==> src/rtl/arithmetic_operation.sv <==
// Registered ALU stage: one-cycle latency, result plus carry/borrow, zero and signed-overflow flags.
// At WIDTH=1 with ADD selected it acts as a registered half adder.
module arithmetic_operation #(
  parameter int          WIDTH      = 1,
  parameter logic [2:0]  DEFAULT_OP = 3'b000
) (
  input  logic             clk,
  input  logic             rst_n,
  input  logic [WIDTH-1:0] a_in,
  input  logic [WIDTH-1:0] b_in,
  input  logic [2:0]       op_in,
  input  logic             valid_in,
  output logic [WIDTH-1:0] sum_out,
  output logic             carry_out,
  output logic             zero_out,
  output logic             overflow_out,
  output logic             valid_out
);

  localparam logic [2:0] OP_ADD  = 3'b000;
  localparam logic [2:0] OP_SUB  = 3'b001;
  localparam logic [2:0] OP_AND  = 3'b010;
  localparam logic [2:0] OP_OR   = 3'b011;
  localparam logic [2:0] OP_XOR  = 3'b100;
  localparam logic [2:0] OP_INC  = 3'b101;
  localparam logic [2:0] OP_DEC  = 3'b110;
  localparam logic [2:0] OP_PASS = 3'b111;

  localparam logic [WIDTH-1:0] ALL_ONES = '1;
  // Most positive / most negative signed values; collapse to 0 / 1 at WIDTH=1.
  localparam logic [WIDTH-1:0] SMAX = ALL_ONES >> 1;
  localparam logic [WIDTH-1:0] SMIN = ~SMAX;
  localparam logic [WIDTH:0]   ONE  = {{WIDTH{1'b0}}, 1'b1};

  // DEFAULT_OP only documents the tie-off value of op_in.
  logic unused_default_op;
  assign unused_default_op = ^DEFAULT_OP;

  logic [WIDTH:0] ext_a, ext_b, wide;
  logic           ovf;
  logic           msb_a, msb_b, msb_r;

  assign ext_a = {1'b0, a_in};
  assign ext_b = {1'b0, b_in};
  assign msb_a = a_in[WIDTH-1];
  assign msb_b = b_in[WIDTH-1];
  assign msb_r = wide[WIDTH-1];

  // Operands are zero-extended, so wide[WIDTH] is carry for adds, borrow for
  // subtracts, and always 0 for logic/pass.
  always_comb begin
    wide = '0;
    ovf  = 1'b0;
    unique case (op_in)
      OP_ADD: begin
        wide = ext_a + ext_b;
        ovf  = (msb_a == msb_b) && (msb_r != msb_a);
      end
      OP_SUB: begin
        wide = ext_a - ext_b;
        ovf  = (msb_a != msb_b) && (msb_r != msb_a);
      end
      OP_AND:  wide = ext_a & ext_b;
      OP_OR:   wide = ext_a | ext_b;
      OP_XOR:  wide = ext_a ^ ext_b;
      OP_INC: begin
        wide = ext_a + ONE;
        ovf  = (a_in == SMAX);
      end
      OP_DEC: begin
        wide = ext_a - ONE;
        ovf  = (a_in == SMIN);
      end
      OP_PASS: wide = ext_a;
      default: begin
        wide = '0;
        ovf  = 1'b0;
      end
    endcase
  end

  // Result flags only update on valid; valid_out tracks valid_in every cycle.
  always_ff @(posedge clk) begin
    if (!rst_n) begin
      sum_out      <= '0;
      carry_out    <= 1'b0;
      zero_out     <= 1'b1;
      overflow_out <= 1'b0;
      valid_out    <= 1'b0;
    end else begin
      valid_out <= valid_in;
      if (valid_in) begin
        sum_out      <= wide[WIDTH-1:0];
        carry_out    <= wide[WIDTH];
        zero_out     <= (wide[WIDTH-1:0] == '0);
        overflow_out <= ovf;
      end
    end
  end

endmodule

==> config.mk <==
export PLATFORM = ihp-sg13g2
export DESIGN_NAME = arithmetic_operation
export DESIGN_NICKNAME = d
export VERILOG_FILES = /design/src/rtl/arithmetic_operation.sv
export SDC_FILE = /design/constraint.sdc
export NUM_CORES = 1
export LEC_CHECK = 0
export BUFFER_PORTS_ARGS = -buffer_cell sg13g2_buf_2
export CAP_MARGIN = 20
export CORE_AREA = 30 30 93 96
export CTS_BUF_LIST = sg13g2_buf_16
export CTS_CLUSTER_SIZE = 6
export DETAILED_ROUTE_END_ITERATION = 12
export DIE_AREA = 0 0 123 126
export PLACE_DENSITY = 0.43
export SYNTH_ARGS = -nofsm -noshare
export SYNTH_HDL_FRONTEND = slang
export SYNTH_SLANG_ARGS = --single-unit
==> constraint.sdc <==
create_clock -name clk -period 0.8 [get_ports clk]
set_input_delay 0.04 -clock clk [delete_from_list [all_inputs] [get_ports clk]]
set_output_delay 0.04 -clock clk [all_outputs]
set_load 0.01 [all_outputs]
==> flow_summary.ini <==
[global_route]
grt_max_degree = 9
grt_pass1_vias = 354
grt-busiest-layer = Metal2
grt_usage_pct = 1.35
grt_pass1_wl_um = 2220
use_metal2_pct = 3.41
antenna_found_initial = 0
metal3_usage_pct = 2.16
grt_overflow = 0
use_metal4_pct = 0

[timing]
post-route-period-util_pct = 68.3
drv_fanout = 0
period_minus_slack_ps = 547
tightest_slew_ps = 138
skew_ps = 0
fmax_mhz = 1830
max_slew_margin_pct = 94.5
hold_viol_final = 0
rsz0062_at_grt = no
maxSlewViolCount = 0
setup_tns_ps = 0
finalSetupViolations = 0

[yosys]
synth_top_cell_by_area = dfrbpq_1
synthFlopType = dfrbpq_1
syn-cell-area_sq_um = 650
yosysMostFrequentCell = a21oi_1
synthDistinctLibCells = 19
ys_seq_area_share_pct = 37.7
avgSynthCellArea_sq_um = 14.4
synth_area_leaders = dfrbpq_1 (38%), a21oi_1 (8.4%), buf_8 (7.3%)
synthCells = 45
ys_ff_latch = 5
synth_top_area_share_pct = 37.7
yosys_warnings = 1
synthTopCellsByCount = a21oi_1 (6), dfrbpq_1 (5), nand2_1 (4), o21ai_1 (4)

[critical_path]
cp_max_fo = 6
critPathCaptureType = flip-flop
crit_arrival_ps = 540
crit_path_start_kind = input port
crit_required_ps = 790
worstSetupPathType = input port to flip-flop

[floorplanning]
num_rows = 17
coreArea_sq_um = 4010
die_area_sq_um = 15500
start_util_pct = 16.2
die_h_um = 126
die_x_um = 123
pin_count = 13
nWellTaps = 0

[finish]
area_growth_pct = 38.0
drive_gt1_share_pct = 23.1
nets = 74
n_fill_cell = 292
n_antenna_cell = 0
fin_util_pct = 22.4
register_area_sq_um = 245
multiInputGateArea_sq_um = 334

[route]
vias = 337
drt-initial-drc-count = 22
antenna_left = 0
drt_pass1_iterations = 2
drt-vias-per-instance = 5.18
wl_um = 1400
wl_per_cell_um = 21.5
drcViolationCount = 0

[flow_run]
max_cap_viol_count = 0

[cts]
numCtsBuffers = 3
cts_resized = 0
cts-root-buf = buf_16
cts_tree = built
path_clk_slew_ps = 20
clock_latency_ps = 120
htreeDepth = 1
cts_setup_buffers = 0
holdBufCountCts = 0
cts_sinks = 5
cts_buffer_depth = 2

[outcome]
status = completed

[place]
portBuffers = 12
place_congestion = 0.500

[pwr]
p_leak_uw = 0.198
power_density_nw_per_um2 = 1240
vdd_drop_max_uv = 2310

[hold_path]
worstHoldPathType = input port to flip-flop
worst paths after layout:
path / start / endpoint / slack (ps) / cells after the start
max: op_in[1] / overflow_out / 250 / 5
min reg2reg: zero_out / zero_out / 310 / 2
min: valid_in / overflow_out / 100 / 2
max reg2reg: sum_out / sum_out / 320 / 2
state kept, by name, indices dropped and copies added, names as in the netlist:
| signal | cells |
|---|---|
| valid_out | 1 |
| zero_out | 1 |
| carry_out | 1 |
| overflow_out | 1 |
| sum_out | 1 |
cell usage in the layout, fill, tap and decap left out:
cell type	instances
and2_1	1
nor2_1	1
or3_1	1
tiehi	5
nor4_1	2
and3_1	1
dfrbpq_1	5
nor3_1	3
o21ai_1	4
nand3_1	1
nand2_1	4
buf_2	12
nand2b_1	2
nand3b_1	3
nor2b_1	2
a21o_1	2
inv_1	4
buf_16	3
a21oi_1	6
xnor2_1	1
buf_1	2
per-layer routing:
layer,vias to the layer above,wire (um)
Metal1,198,-
Metal2,139,781
Metal3,0,616
Metal4,0,0
Metal5,-,0
report_power, final:
group / switching (uW) / internal (uW)
Clock: 115 / 547
Combinational: 47.5 / 40.4
Sequential: 4.25 / 353
Total: 166 / 941
logic make-up after synthesis:
group | synth area share [%]
buffers and inverters | 9.78
flip-flops | 37.7
AO/OA/AOI/OAI | 17.9
AND/OR/NAND/NOR | 31.3
other | 1.12
XOR/XNOR | 2.23
metrics by stage:
step / instances / hold WS [ps] / worst slack (ps) / total power (uW) / instance area, sq um
final: 65 / 101 / 253 / 1110 / 896
after global routing: 65 / 117 / 176 / 1140 / 896
after CTS: 65 / 101 / 252 / 1120 / 896
after detailed placement: 61 / 225 / 132 / 450 / 755
after global placement: 61 / 223 / 137 / 450 / 755
after floorplan: 49 / 111 / 219 / 415 / 679
critical path, cell delays in order:
cell and delay, ps:
buf_2 80, buf_1 110, nor4_1 170, a21oi_1 70, a21oi_1 80
cell type report:
class                   instances  share of cell area (%)
tie cells                       5                    4.05
multi-input cells              34                    37.2
clock buffers                   3                    15.2
flip-flops and latches          5                    27.3
clock inverters                 1                   0.607
inverters                       3                    1.82
repair buffers                 14                    13.8
Note: power is estimated with default switching activity, not from simulation.
